===== src/rtl/player_control.sv =====
// player_control
//   Game-side consumer of the keyboard decoder's level outputs. Runs the
//   RUN / PAUSED / OVER state machine, divides inclock into a movement tick,
//   integrates left/right key levels into a clamped player position and
//   issues rate-limited fire pulses.
//
// Ports
//   inclock        system clock
//   resetn         asynchronous active-low reset
//   move_left      level, A key held
//   move_right     level, D key held
//   fire           level, Space held
//   pause          level, ESC held
//   game_over      level from collision logic, player destroyed
//   player_x       current player position (X_W bits)
//   fire_pulse     one-cycle shot request
//   restart_pulse  one-cycle request to clear the playfield
//   paused         high in PAUSED
//   over           high in OVER
//   tick           one-cycle strobe per movement tick (RUN only)
//   shot_count     shots fired since reset or restart, wraps at 256
module player_control #(
  parameter int TICK_DIV = 250000,
  parameter int X_W      = 10,
  parameter int X_MIN    = 0,
  parameter int X_MAX    = 608,
  parameter int X_INIT   = 304,
  parameter int STEP     = 2,
  parameter int FIRE_CD  = 25
) (
  input  logic           inclock,
  input  logic           resetn,
  input  logic           move_left,
  input  logic           move_right,
  input  logic           fire,
  input  logic           pause,
  input  logic           game_over,
  output logic [X_W-1:0] player_x,
  output logic           fire_pulse,
  output logic           restart_pulse,
  output logic           paused,
  output logic           over,
  output logic           tick,
  output logic [7:0]     shot_count
);

  localparam int TW = $clog2(TICK_DIV);
  localparam int CW = (FIRE_CD > 0) ? $clog2(FIRE_CD + 1) : 1;

  typedef enum logic [1:0] {RUN, PAUSED, OVER} state_t;

  state_t          state, next_state;
  logic            pause_d, fire_d;
  logic            pause_edge, fire_edge;
  logic [TW-1:0]   tcnt, tcnt_next;
  logic [CW-1:0]   cd;
  logic            terminal, restart, tick_event, shoot;
  logic [X_W-1:0]  x_next;

  // The edge-detect registers reset to 1 so a key held through reset
  // is not seen as a fresh press.
  assign pause_edge = pause & ~pause_d;
  assign fire_edge  = fire & ~fire_d;

  always_ff @(posedge inclock or negedge resetn) begin
    if (!resetn) begin
      state <= RUN;
    end else begin
      state <= next_state;
    end
  end

  // game_over outranks a simultaneous pause press; pause presses are
  // ignored once the game is over.
  always_comb begin
    next_state = state;
    if (game_over && state != OVER) begin
      next_state = OVER;
    end else if (pause_edge && state == RUN) begin
      next_state = PAUSED;
    end else if (pause_edge && state == PAUSED) begin
      next_state = RUN;
    end else if (fire_edge && state == OVER) begin
      next_state = RUN;
    end
  end

  assign restart  = (state == OVER) && (next_state == RUN);
  assign terminal = (tcnt == TW'(TICK_DIV - 1));
  // A terminal count that coincides with a state change is swallowed.
  assign tick_event = (state == RUN) && terminal && (next_state == state);
  // The cooldown is tested before this tick's decrement, giving an
  // auto-fire period of FIRE_CD + 1 ticks.
  assign shoot = tick_event && fire && (cd == '0);

  always_comb begin
    tcnt_next = tcnt;
    if (restart) begin
      tcnt_next = '0;
    end else if (state == RUN) begin
      tcnt_next = terminal ? '0 : tcnt + TW'(1);
    end
  end

  // Clamp comparisons happen before the add/subtract so the unsigned
  // position never wraps.
  always_comb begin
    x_next = player_x;
    if (move_left && !move_right) begin
      if (int'(player_x) < X_MIN + STEP) begin
        x_next = X_W'(X_MIN);
      end else begin
        x_next = player_x - X_W'(STEP);
      end
    end else if (move_right && !move_left) begin
      if (int'(player_x) > X_MAX - STEP) begin
        x_next = X_W'(X_MAX);
      end else begin
        x_next = player_x + X_W'(STEP);
      end
    end
  end

  always_ff @(posedge inclock or negedge resetn) begin
    if (!resetn) begin
      pause_d       <= 1'b1;
      fire_d        <= 1'b1;
      tcnt          <= '0;
      cd            <= '0;
      player_x      <= X_W'(X_INIT);
      shot_count    <= 8'd0;
      tick          <= 1'b0;
      fire_pulse    <= 1'b0;
      restart_pulse <= 1'b0;
    end else begin
      pause_d       <= pause;
      fire_d        <= fire;
      tcnt          <= tcnt_next;
      tick          <= tick_event;
      fire_pulse    <= shoot;
      restart_pulse <= restart;
      if (restart) begin
        player_x   <= X_W'(X_INIT);
        cd         <= '0;
        shot_count <= 8'd0;
      end else if (tick_event) begin
        player_x <= x_next;
        if (shoot) begin
          cd         <= CW'(FIRE_CD);
          shot_count <= shot_count + 8'd1;
        end else if (cd != '0) begin
          cd <= cd - CW'(1);
        end
      end
    end
  end

  assign paused = (state == PAUSED);
  assign over   = (state == OVER);

endmodule


===== config.mk =====
export PLATFORM = ihp-sg13g2
export DESIGN_NAME = player_control
export DESIGN_NICKNAME = d
export VERILOG_FILES = /design/src/rtl/player_control.sv
export SDC_FILE = /design/constraint.sdc
export NUM_CORES = 1
export LEC_CHECK = 0
export BUFFER_PORTS_ARGS = -buffer_cell sg13g2_buf_2
export CAP_MARGIN = 25
export CELL_PAD_IN_SITES_DETAIL_PLACEMENT = 0
export CELL_PAD_IN_SITES_GLOBAL_PLACEMENT = 1
export CORE_UTILIZATION = 40
export DETAILED_ROUTE_END_ITERATION = 8
export PLACE_DENSITY_LB_ADDON = 0.3
export SYNTH_ARGS = -nofsm -noshare
export SYNTH_HDL_FRONTEND = slang
export SYNTH_SLANG_ARGS = --single-unit

===== constraint.sdc =====
create_clock -name inclock -period 1.6 [get_ports inclock]
set_input_delay 0.24 -clock inclock [delete_from_list [all_inputs] [get_ports inclock]]
set_output_delay 0.24 -clock inclock [all_outputs]
set_load 0.05 [all_outputs]

### Word-level counts from Yosys, hierarchy flattened

Index checks and enable logic that the tools add are counted.

* bits in registers: 48
* bits of input ports: 7
* output and inout bits: 23
* word-level logic and storage cells: 71

* add/sub/neg operators: 5
* order comparisons: 2
* equality and inequality tests: 5
* multiplexer cells: 20
* bitwise operators: 4
* reduce and logical (&&, ||, !) cells: 25

Operator list (count)
* two-way mux 10 bit: 6
* two-way mux 18 bit: 3
* two-way mux 8 bit: 3
* two-way mux 5 bit: 4
* adder 18 x 1 -> 18 bit, second input constant: 1
* == test 18 bit, second input constant: 1
* logical AND 1 bit: 11
* adder 10 x 2 -> 10 bit, second input constant: 1
* > comparator 10 bit, second input constant: 1
* < comparator 10 x 2 -> 1 bit, second input constant: 1
* subtractor 10 x 2 -> 10 bit, second input constant: 1
* adder 8 x 1 -> 8 bit, second input constant: 1
* two-way mux 2 bit: 4
* AND reduction 2 bit: 3
* nonzero test 2 bit: 3
* nonzero test 3 bit: 2
* logical NOT 5 bit: 1
* nonzero test 5 bit: 1
* subtractor 5 x 1 -> 5 bit, second input constant: 1
* logical NOT 2 bit: 2
* bitwise AND 1 bit: 2
* == test 2 x 1 -> 1 bit, second input constant: 1
* == test 2 bit: 1
* == test 2 bit, second input constant: 1
* 3 further kinds: 5

### Depth between registers and ports, before layout

Gate-level depths: netlist of run 1.

* word-level depth: 14
* mapped depth: 7
* mapped depth without buffers: 7

### Worst setup path before layout of run 1

Ideal clock, no wire load.

* path type: reg2reg
* start point: register state[1]
* end point: register player_x[3]
* library setup time: 0.131 ns
* data arrival time: 1.313 ns
* data required time: 1.469 ns
* slack: 0.155 ns
* cell stages (with the launch flop): 8
* buffers on the path: 0
* clock period less this slack: 1.445 ns
* cell sequence: dfrbpq_1 nor2b_1 nand3_1 inv_1 nor3_1 nor2b_1 o21ai_1 o21ai_1

* cells in the longest elaborated chain, start to end: 10
* elaborated cells on any way between the ends: 21
* classes of those cells: 4 x eq/ne; 5 x mux; 12 x reduce/logical

RTL lines
* start: declaration: line 52 `state_t state, next_state;`
* start signal: assignment: line 69 `state <= next_state;`
* == test 2 bit *
* named net over: line 42 `output logic over,`
* logical AND 1 bit: line 83 `end else if (fire_edge && state == OVER) begin`
* two-way mux 2 bit: line 83
* two-way mux 2 bit: line 81 `end else if (pause_edge && state == PAUSED) begin`
* two-way mux 2 bit: line 79 `end else if (pause_edge && state == RUN) begin`
* two-way mux 2 bit: line 77 `if (game_over && state != OVER) begin`
* == test 2 bit or logical NOT 2 bit (tied branches): line 91, 88
* logical AND 1 bit, on equally long branches: line 91, 88
* nonzero test 2 bit (no line) or nonzero test 3 bit (tied branches)
* AND reduction 2 bit (no line)
* end signal: assignment: line 130 `player_x <= X_W'(X_INIT);`
* end signal: assignment: line 143 `player_x <= X_W'(X_INIT);`
* end signal: assignment: line 147 `player_x <= x_next;`
* end: declaration: line 38 `output logic [X_W-1:0] player_x,`

The timed path passes the listed nets; every way through them passes the cells marked *.
A chain may end at the register's enable or synchronous reset.

### Worst setup path in the final report of run 1

* start point: register tcnt[8]
* end point: register shot_count[6]

* cells in the longest elaborated chain, start to end: 7
* elaborated cells on any way between the ends: 8
* classes of those cells: 1 x eq/ne; 7 x reduce/logical

RTL lines
* start: declaration: line 55 `logic [TW-1:0] tcnt, tcnt_next;`
* start signal: assignment: line 138 `tcnt <= tcnt_next;`
* == test 18 bit: line 89 `assign terminal = (tcnt == TW'(TICK_DIV - 1));`
* logical AND 1 bit (2 in series): line 91 `assign tick_event = (state == RUN) && terminal && (next_state == state);`
* logical AND 1 bit (2 in series): line 94 `assign shoot = tick_event && fire && (cd == '0);`
* named net shoot: line 57 `logic terminal, restart, tick_event, shoot;`
* nonzero test 2 bit (no line)
* AND reduction 2 bit (no line)
* end signal: assignment: line 150 `shot_count <= shot_count + 8'd1;`
* end: declaration: line 44 `output logic [7:0] shot_count`

The timed path passes the listed nets, and every way through them passes these cells.

==> impl_metrics.json, run 1 <==
{
  "dieWidth_microns": 144,
  "die_h_microns": 144,
  "ys_seq_elements": 47,
  "route.detailed.drc": 0,
  "ir_drop_mv": 3.25,
  "grt_max_degree": 9,
  "syn_avg_cell_area_sq_um": 15.7,
  "start_util": 0.415,
  "reg2reg_depth": 7,
  "drive_gt1_frac": 0.126,
  "fin_nets": 373,
  "wire_per_inst_microns": 24.6,
  "metal4_usage": 0.00372,
  "place.port_buffers": 28,
  "cts_htree_levels": 3,
  "final_cell_mix": "dfrbpq_1 (47), nor2_1 (40), buf_2 (30)",
  "path_clk_slew_ps": 40,
  "clk_latency_ps": 230,
  "grt_use_metal2": 0.162,
  "maxSlewViolCount": 0,
  "clk_root_buffer_cell": "buf_4",
  "grt_pass1_wl_microns": 14800,
  "setup_tns_ps": 0,
  "r2r-end": "shot_count[6]",
  "ys_seq_area_frac": 0.483,
  "critical_path.startpoint_type": "flip-flop",
  "ios": 30,
  "taps": 0,
  "cts_tree": "done",
  "drtPass1Iterations": 4,
  "power_per_cell_area_mw_per_mm2": 494,
  "ys.warnings.count": 1,
  "worstPathCellList": "nor4_2 -> nand4_1 -> nor4_2 -> buf_4 -> nand4_1 -> xor2_1 -> nor2_2",
  "vias": 2306,
  "ant_nets": 0,
  "drtIter0Drc": 145,
  "synthSimpleGateAreaFrac": 0.308,
  "clock_skew_ps": 6.52,
  "synth_comb_area_leader": "simple AND/OR/NAND/NOR gates",
  "netlist.area_leader.share": 0.483,
  "syn_inst": 303,
  "rsz0062_at_grt": "no",
  "place.gp.congestion": 0.473,
  "antenna_cells": 0,
  "timing.fmax_mhz": 714,
  "synthMuxAreaShare": 0.00381,
  "rows": 28,
  "utilization": 0.465,
  "setup_viol_count_final": 0,
  "reg2reg_from": "tcnt[8]",
  "coreArea_sq_mm": 0.0115,
  "antenna_found_initial": 0,
  "layout_commonest_cell": "dfrbpq_1",
  "drv_cap": 0,
  "fin_crit_sh": 0.876,
  "numCtsBuffers": 9,
  "cts_sinks": 47,
  "cpPeakStageDelay_ps": 260,
  "postCtsSetupBuffers": 0,
  "outcome": "complete, no violations",
  "dieArea_sq_mm": 0.0208,
  "cts_buffer_depth": 2,
  "yosys.area.top_type": "dfrbpq_1",
  "cp.arrival_ps": 1510,
  "busiest_layer": "Metal2",
  "critical_path.max_fanout": 7,
  "hold_path_end": "pause_d",
  "grt-ovfl-total": 0,
  "syn-num-nets": 310,
  "area_growth_pct": 12.1,
  "cts_resized": 0,
  "worstHoldStart": "pause",
  "dpl.hpwl_microns": 6930,
  "synth_compound_area_frac": 0.105,
  "drv_fanout": 0,
  "worst_slew_pin_slew_ps": 282,
  "maxSlewHeadroom": 0.888,
  "synthTopCellsByArea": "dfrbpq_1 (48%), nor2_1 (6.1%), xor2_1 (4.6%), a21oi_1 (4.4%), nand3_1 (4.2%)",
  "syn_area_sq_mm": 0.00477,
  "metal3_usage": 0.0875,
  "leakage_uw": 0.401,
  "grt.total_usage": 0.0608,
  "grt_pass1_vias": 2360,
  "cts_hold_buf": 0,
  "worstSetupPathType": "reg2reg",
  "rrSetupSlack_ps": 200,
  "synth-xor-area-share": 0.0761,
  "hold_path_class": "in2reg",
  "endpoint_kind": "flip-flop",
  "yosysUniqueCellTypes": 28,
  "totalWireLength_microns": 8970,
  "hold_viol_final": 0,
  "vias_per_cell": 6.32,
  "whs_path_depth": 2,
  "slowest_stage": "nand4_1",
  "cp_data_required_time_ps": 1710,
  "min_period_ps": 1400
}
## Yosys cell counts
library cell / n
a21o_1: 5
a21oi_1: 23
a221oi_1: 1
a22oi_1: 3
and2_1: 9
and3_1: 6
and4_1: 6
buf_1: 5
dfrbpq_1: 47
inv_1: 13
mux2_1: 1
nand2_1: 25
nand2b_1: 8
nand3_1: 22
nand4_1: 12
nor2_1: 40
nor2_2: 3
nor2b_1: 8
nor3_1: 8
nor4_1: 3
nor4_2: 3
o21ai_1: 20
or2_1: 2
or3_1: 2
or4_1: 2
tielo: 1
xnor2_1: 10
xor2_1: 15
## worst max-delay path, delay by kind of cell (launching register included)
kind,cells,cell delay [ps]
AND/OR/NAND/NOR,5,770
flip-flops,1,230
buffers and inverters,1,160
XOR/XNOR,1,140
## where the power goes
part / internal, uW / switching, uW / total, uW
logic: 130 / 275 / 405
clock network: 209 / 253 / 462
registers: 1710 / 63.3 / 1770
## cell type report
type | count | area (sq um)
clock buffers | 9 | 131
clock inverters | 1 | 5.44
fillers | 710 | 6140
inverters | 13 | 70.8
multi-input cells | 237 | 2350
flip-flops and latches | 47 | 2300
tie cells | 1 | 7.26
repair buffers | 57 | 475
## layer usage
layer / share of wire / routed length, microns / vias up
Metal1: - / - / 1216
Metal2: 0.55 / 4930 / 1033
Metal3: 0.41 / 3660 / 57
Metal4: 0.042 / 380 / 0
Metal5: 0 / 0 / -
## kinds of logic (layout without fill, tap and decap cells)
| kind of cell | Yosys count | in the layout |
|---|---|---|
| simple gates | 159 | 159 |
| compound gates | 52 | 52 |
| flops | 47 | 47 |
| xor+xnor | 25 | 25 |
| buf+inv | 18 | 80 |
| other cells | 1 | 1 |
| mux | 1 | 1 |
## worst max-delay path by stage
stage | slack [ps] | endpoint | depth (start not counted) | start
after floorplan | 160 | player_x[3] | 7 | state[1]
after global placement | 120 | shot_count[7] | 6 | tcnt[8]
final | 200 | shot_count[6] | 7 | tcnt[8]
after CTS | 30 | shot_count[6] | 6 | tcnt[8]
after global routing | 40 | shot_count[4] | 8 | tcnt[4]
after detailed placement | 30 | shot_count[4] | 7 | tcnt[8]
## flip-flops by register name (all words and copies together), names as in the netlist
name / flops
tick: 1
player_x: 9
pause_d: 1
fire_pulse: 1
tcnt: 18
shot_count: 8
state: 2
cd: 5
restart_pulse: 1
fire_d: 1
## per-stage QoR
step / cells / total power [uW] / hold WS, ps / instance area [sq um] / setup slack, ps
floorplan: 303 / 2060 / 272 / 4770 / 155
global placement: 353 / 2200 / 295 / 5180 / 124
detailed placement: 353 / 2200 / 294 / 5180 / 30.7
CTS: 363 / 2660 / 121 / 5320 / 28.0
global route: 365 / 2760 / 106 / 5340 / 41.3
finish: 365 / 2640 / 132 / 5340 / 199
Note: power is estimated with default switching activity, not from simulation.
==> run 2: changes to the inputs <==
--- a/config.mk
+++ b/config.mk
@@ -7,7 +7,7 @@
 export LEC_CHECK = 0
 export BUFFER_PORTS_ARGS = -buffer_cell sg13g2_buf_2
 export CAP_MARGIN = 25
-export CELL_PAD_IN_SITES_DETAIL_PLACEMENT = 0
+export CELL_PAD_IN_SITES_DETAIL_PLACEMENT = 1
 export CELL_PAD_IN_SITES_GLOBAL_PLACEMENT = 1
 export CORE_UTILIZATION = 40
 export DETAILED_ROUTE_END_ITERATION = 8
==> impl_metrics.json, run 2 (synthesized netlist as in run 1, its figures left out) <==
{
  "wl_metal3_microns": 3890,
  "dieWidth_microns": 144,
  "clk_root_buffer_cell": "buf_4",
  "worstHoldStart": "pause",
  "power.internal_uw": 2050,
  "layout_commonest_cell": "dfrbpq_1",
  "coreArea_sq_mm": 0.0115,
  "drive_gt1_frac": 0.128,
  "ios": 30,
  "worst_slew_pin_slew_ps": 269,
  "route.detailed.drc": 0,
  "area_growth_pct": 12.4,
  "timing.fmax_mhz": 705,
  "power.switching_uw": 599,
  "grt_pass1_wl_microns": 15900,
  "critical_path.startpoint_type": "flip-flop",
  "outcome": "complete, no violations",
  "grt_pass1_vias": 2514,
  "cts_sinks": 47,
  "taps": 0,
  "rsz0062_at_grt": "no",
  "cts_hold_buf": 0,
  "place.gp.congestion": 0.473,
  "grt.total_usage": 0.0653,
  "cts_tree": "done",
  "die_h_microns": 144,
  "busiest_layer": "Metal2",
  "cp_data_required_time_ps": 1710,
  "cp.arrival_ps": 1530,
  "crit_start": "tcnt[8]",
  "vias": 2384,
  "drtPass1Iterations": 4,
  "dpl.cell_count": 353,
  "grt-ovfl-total": 0,
  "hold_viol_final": 0,
  "setup_tns_ps": 0,
  "swShare": 0.226,
  "reg_top3": "tcnt (18), player_x (9), shot_count (8)",
  "place.port_buffers": 28,
  "final_cell_mix": "dfrbpq_1 (47), nor2_1 (40), buf_2 (30)",
  "antenna_found_initial": 0,
  "cts_buffer_depth": 2,
  "final_cells": 366,
  "cts_resized": 0,
  "power_per_cell_area_mw_per_mm2": 494,
  "grt_use_metal2": 0.175,
  "wl_metal2_microns": 5520,
  "dpl.hpwl_microns": 7650,
  "place_ws_ps": 39.4,
  "antenna_cells": 0,
  "ir_drop_mv": 3.27,
  "endpoint_kind": "flip-flop",
  "clk_latency_ps": 230,
  "clock_skew_ps": 6.34,
  "top_register": "tcnt",
  "path_clk_slew_ps": 50,
  "worstSetupPathType": "reg2reg",
  "cts_htree_levels": 3,
  "wire_per_inst_microns": 26.4,
  "num-fill-cells": 824,
  "totalWireLength_microns": 9670,
  "drv_fanout": 0,
  "maxSlewHeadroom": 0.893,
  "hold_ws_ps": 130,
  "leakage_uw": 0.366,
  "fin_crit_sh": 0.886,
  "start_util": 0.415,
  "wl_metal4_microns": 259,
  "hold_path_class": "in2reg",
  "numCtsBuffers": 9,
  "critical_path.max_fanout": 7,
  "fin_nets": 374,
  "grt_max_degree": 9,
  "drtIter0Drc": 147,
  "metal3_usage": 0.0954,
  "fin_ws_ps": 182,
  "rrSetupSlack_ps": 180,
  "drv_cap": 0,
  "maxSlewViolCount": 0,
  "dieArea_sq_mm": 0.0208,
  "seqPwrFrac": 0.670,
  "metal4_usage": 0.00131,
  "min_period_ps": 1420,
  "setup_viol_count_final": 0,
  "clkPwrFrac": 0.175,
  "power_frac_comb": 0.155,
  "rows": 28,
  "largest_reg_flops": 18,
  "ant_nets": 0,
  "reg2reg_from": "tcnt[8]",
  "vias_per_cell": 6.51
}
[run 2: power groups by stage]
stage | Clock (uW) | Combinational, uW | Sequential [uW]
detailed placement | 0 | 411 | 1800
global route | 525 | 459 | 1780
finish | 464 | 410 | 1770
global placement | 0 | 405 | 1790
floorplan | 0 | 227 | 1830
CTS | 485 | 415 | 1770
[run 2: worst max-delay path: stages, from the launching register on]
cell	delay, ps
dfrbpq_1	230
nor4_2	170
nand4_1	270
nor4_2	150
buf_4	160
nand4_1	140
xor2_1	140
nor2_2	60
[run 2: path summary, 6_finish.rpt]
kind                                 end  cells past startpoint
setup / recovery           shot_count[3]                      7
hold / removal                   pause_d                      2
setup reg to reg           shot_count[3]                      7
hold reg to reg                  tcnt[6]                      2
max in group asynchronous       tcnt[15]                      3
min in group asynchronous       tcnt[13]                      1
[run 2: per-stage QoR]
step            util  cell area [sq um]  total power (uW)
6_report       0.466               5360              2650
5_1_grt        0.466               5360              2770
4_1_cts        0.463               5320              2670
3_5_place_dp   0.451               5180              2210
3_3_place_gp   0.451               5180              2200
2_1_floorplan      -               4770              2060
[run 2: metal layers]
layer,part of all wire,vias up
Metal5,0,-
Metal4,0.027,0
Metal3,0.40,37
Metal2,0.57,1129
Metal1,-,1218
[run 2: timing repair]
action                                  CTS  global route
setup buffers                             0             3
endpoints found under the setup margin    0            15
endpoints found under the hold margin     0             0
[run 2: area by class of cell]
| class | instances | area (sq um) | area share |
|---|---|---|---|
| Sequential cell | 47 | 2300 | 0.430 |
| Tie cell | 1 | 7.26 | 0.00136 |
| Multi-Input combinational cell | 237 | 2350 | 0.439 |
| Clock inverter | 1 | 5.44 | 0.00102 |
| Timing Repair Buffer | 58 | 490 | 0.0915 |
| Clock buffer | 9 | 131 | 0.0244 |
| Inverter | 13 | 70.8 | 0.0132 |
==> run 3: changes to the inputs <==
--- a/config.mk
+++ b/config.mk
@@ -11,7 +11,9 @@
 export CELL_PAD_IN_SITES_GLOBAL_PLACEMENT = 1
 export CORE_UTILIZATION = 40
 export DETAILED_ROUTE_END_ITERATION = 8
+export GPL_TIMING_DRIVEN = 0
 export PLACE_DENSITY_LB_ADDON = 0.3
+export SETUP_SLACK_MARGIN = 0.4
 export SYNTH_ARGS = -nofsm -noshare
 export SYNTH_HDL_FRONTEND = slang
 export SYNTH_SLANG_ARGS = --single-unit
==> impl_metrics.json, run 3 (synthesized netlist as in run 1, its figures left out) <==
{
  "outcome": "complete, no violations",
  "clk_root_buffer_cell": "buf_4",
  "swShare": 0.235,
  "power.switching_uw": 658,
  "antenna_cells": 0,
  "cpPeakStageDelay_ps": 200,
  "leakage_uw": 0.336,
  "die_h_microns": 144,
  "cts_buffer_depth": 2,
  "multi_input_area_sq_mm": 0.00247,
  "vias_per_cell": 6.38,
  "start_util": 0.415,
  "setup_tns_ps": 0,
  "dieArea_sq_mm": 0.0208,
  "cts_sinks": 47,
  "min_period_ps": 1450,
  "critical_path.max_fanout": 6,
  "cts_htree_levels": 3,
  "fin_nets": 412,
  "slowest_stage": "dfrbpq_2",
  "drv_fanout": 0,
  "place.port_buffers": 28,
  "top_register": "tcnt",
  "hold_ws_ps": 128,
  "largest_reg_flops": 18,
  "coreArea_sq_mm": 0.0115,
  "maxSlewViolCount": 0,
  "vias": 2615,
  "cp_data_required_time_ps": 1700,
  "power_per_cell_area_mw_per_mm2": 471,
  "timing.fmax_mhz": 692,
  "drtPass1Iterations": 4,
  "critical_path.startpoint_type": "flip-flop",
  "ios": 30,
  "wire_per_inst_microns": 27.5,
  "antenna_found_initial": 0,
  "worstSetupPathType": "reg2reg",
  "drive_gt1_frac": 0.246,
  "seqPwrFrac": 0.644,
  "power_frac_comb": 0.164,
  "reg_top3": "tcnt (18), player_x (9), shot_count (8)",
  "cts_hold_buf": 0,
  "route.detailed.drc": 0,
  "grt_max_degree": 9,
  "dpl.hpwl_microns": 7690,
  "grt.total_usage": 0.0721,
  "cp.arrival_ps": 1550,
  "worst_slew_pin_slew_ps": 334,
  "rsz0062_at_grt": "yes",
  "power.internal_uw": 2140,
  "num-fill-cells": 790,
  "grt_pass1_vias": 2582,
  "utilization": 0.517,
  "fin_crit_sh": 0.903,
  "ir_drop_mv": 4.24,
  "numCtsBuffers": 9,
  "layout_commonest_cell": "buf_1",
  "grt-ovfl-total": 0,
  "place.gp.congestion": 0.453,
  "drtIter0Drc": 140,
  "setup_viol_count_final": 0,
  "drv_cap": 0,
  "clk_latency_ps": 240,
  "hold_viol_final": 0,
  "cts_tree": "done",
  "ant_nets": 0,
  "grt_pass1_wl_microns": 17200,
  "hold_path_class": "in2reg",
  "maxSlewHeadroom": 0.867,
  "totalWireLength_microns": 11300,
  "clock_skew_ps": 9.83,
  "taps": 0,
  "endpoint_kind": "flip-flop",
  "worstPathCellList": "nor4_2 -> nand4_1 -> buf_4 -> buf_8 -> nor4_2 -> buf_4 -> nor2_2 -> a21o_1 -> a22oi_1",
  "clkPwrFrac": 0.192,
  "dieWidth_microns": 144,
  "final_cell_mix": "buf_1 (55), buf_2 (36), nor2_1 (33)",
  "path_clk_slew_ps": 50,
  "rows": 28,
  "area_growth_pct": 24.6,
  "power_uw": 2790,
  "seq_area_sq_mm": 0.00233
}
-- run 3: cell count changes in the layout (fill, tap and decap cells not counted), moves of 5 or more --
cell,change
buf_1,+29
nor2_2,+7
nor2_1,-7
buf_2,+6
buf_4,+5
dfrbpq_1,-15
dfrbpq_2,+15
-- run 3: power groups by stage --
stage                     clock network (uW)  logic (uW)  registers, uW
final                                    537         459           1800
after global routing                     599         507           1810
after CTS                                545         418           1800
after detailed placement                   0         397           1810
after global placement                     0         362           1820
after floorplan                            0         228           1840
-- run 3: per-layer routing --
layer,up-vias,wire length [microns],GRT usage
Metal5,-,0,0
Metal4,0,520,0.00329
Metal3,74,4410,0.103
Metal2,1239,6330,0.195
Metal1,1302,-,-
-- run 3: layout make-up --
cell class / count / area share
clock buffers: 15 / 0.0293
flip-flops and latches: 47 / 0.392
plain buffers: 5 / 0.00672
clock inverters: 1 / 0.000917
tie cells: 1 / 0.00122
repair buffers: 91 / 0.141
multi-input cells: 237 / 0.416
inverters: 13 / 0.0122
-- run 3: timing repair --
item / 4_1_cts / 5_1_grt
gates resized for setup: 31 / 21
setup buffers: 26 / 21
hold endpoints to repair: 0 / 0
pin swaps: 14 / 24
setup endpoints to repair: 37 / 38
-- run 3: critical path: cells and delay by family (launching register included) --
family                 cells  cell delay [ps]
AND/OR/NAND/NOR            4              560
buffers and inverters      3              360
flip-flops                 1              200
AO/OA/AOI/OAI              2              190
-- run 3: final timing paths --
check | endpoint | start | slack (ps) | depth (start not counted)
min in group asynchronous | tcnt[2] | resetn | 350 | 2
min reg2reg | player_x[1] | player_x[1] | 280 | 1
max reg2reg | player_x[8] | tcnt[4] | 150 | 9
max in group asynchronous | state[0] | resetn | 630 | 4
min | pause_d | pause | 130 | 2
max | player_x[8] | tcnt[4] | 150 | 9
-- run 3: per-stage QoR --
stage                     instance area (sq um)  std cells  setup slack (ps)
after floorplan                            4790        303               302
after global placement                     5050        331             -64.7
after detailed placement                   5160        347             -24.9
after CTS                                  5670        389               181
after global routing                       5940        410              60.9
final                                      5940        410               155
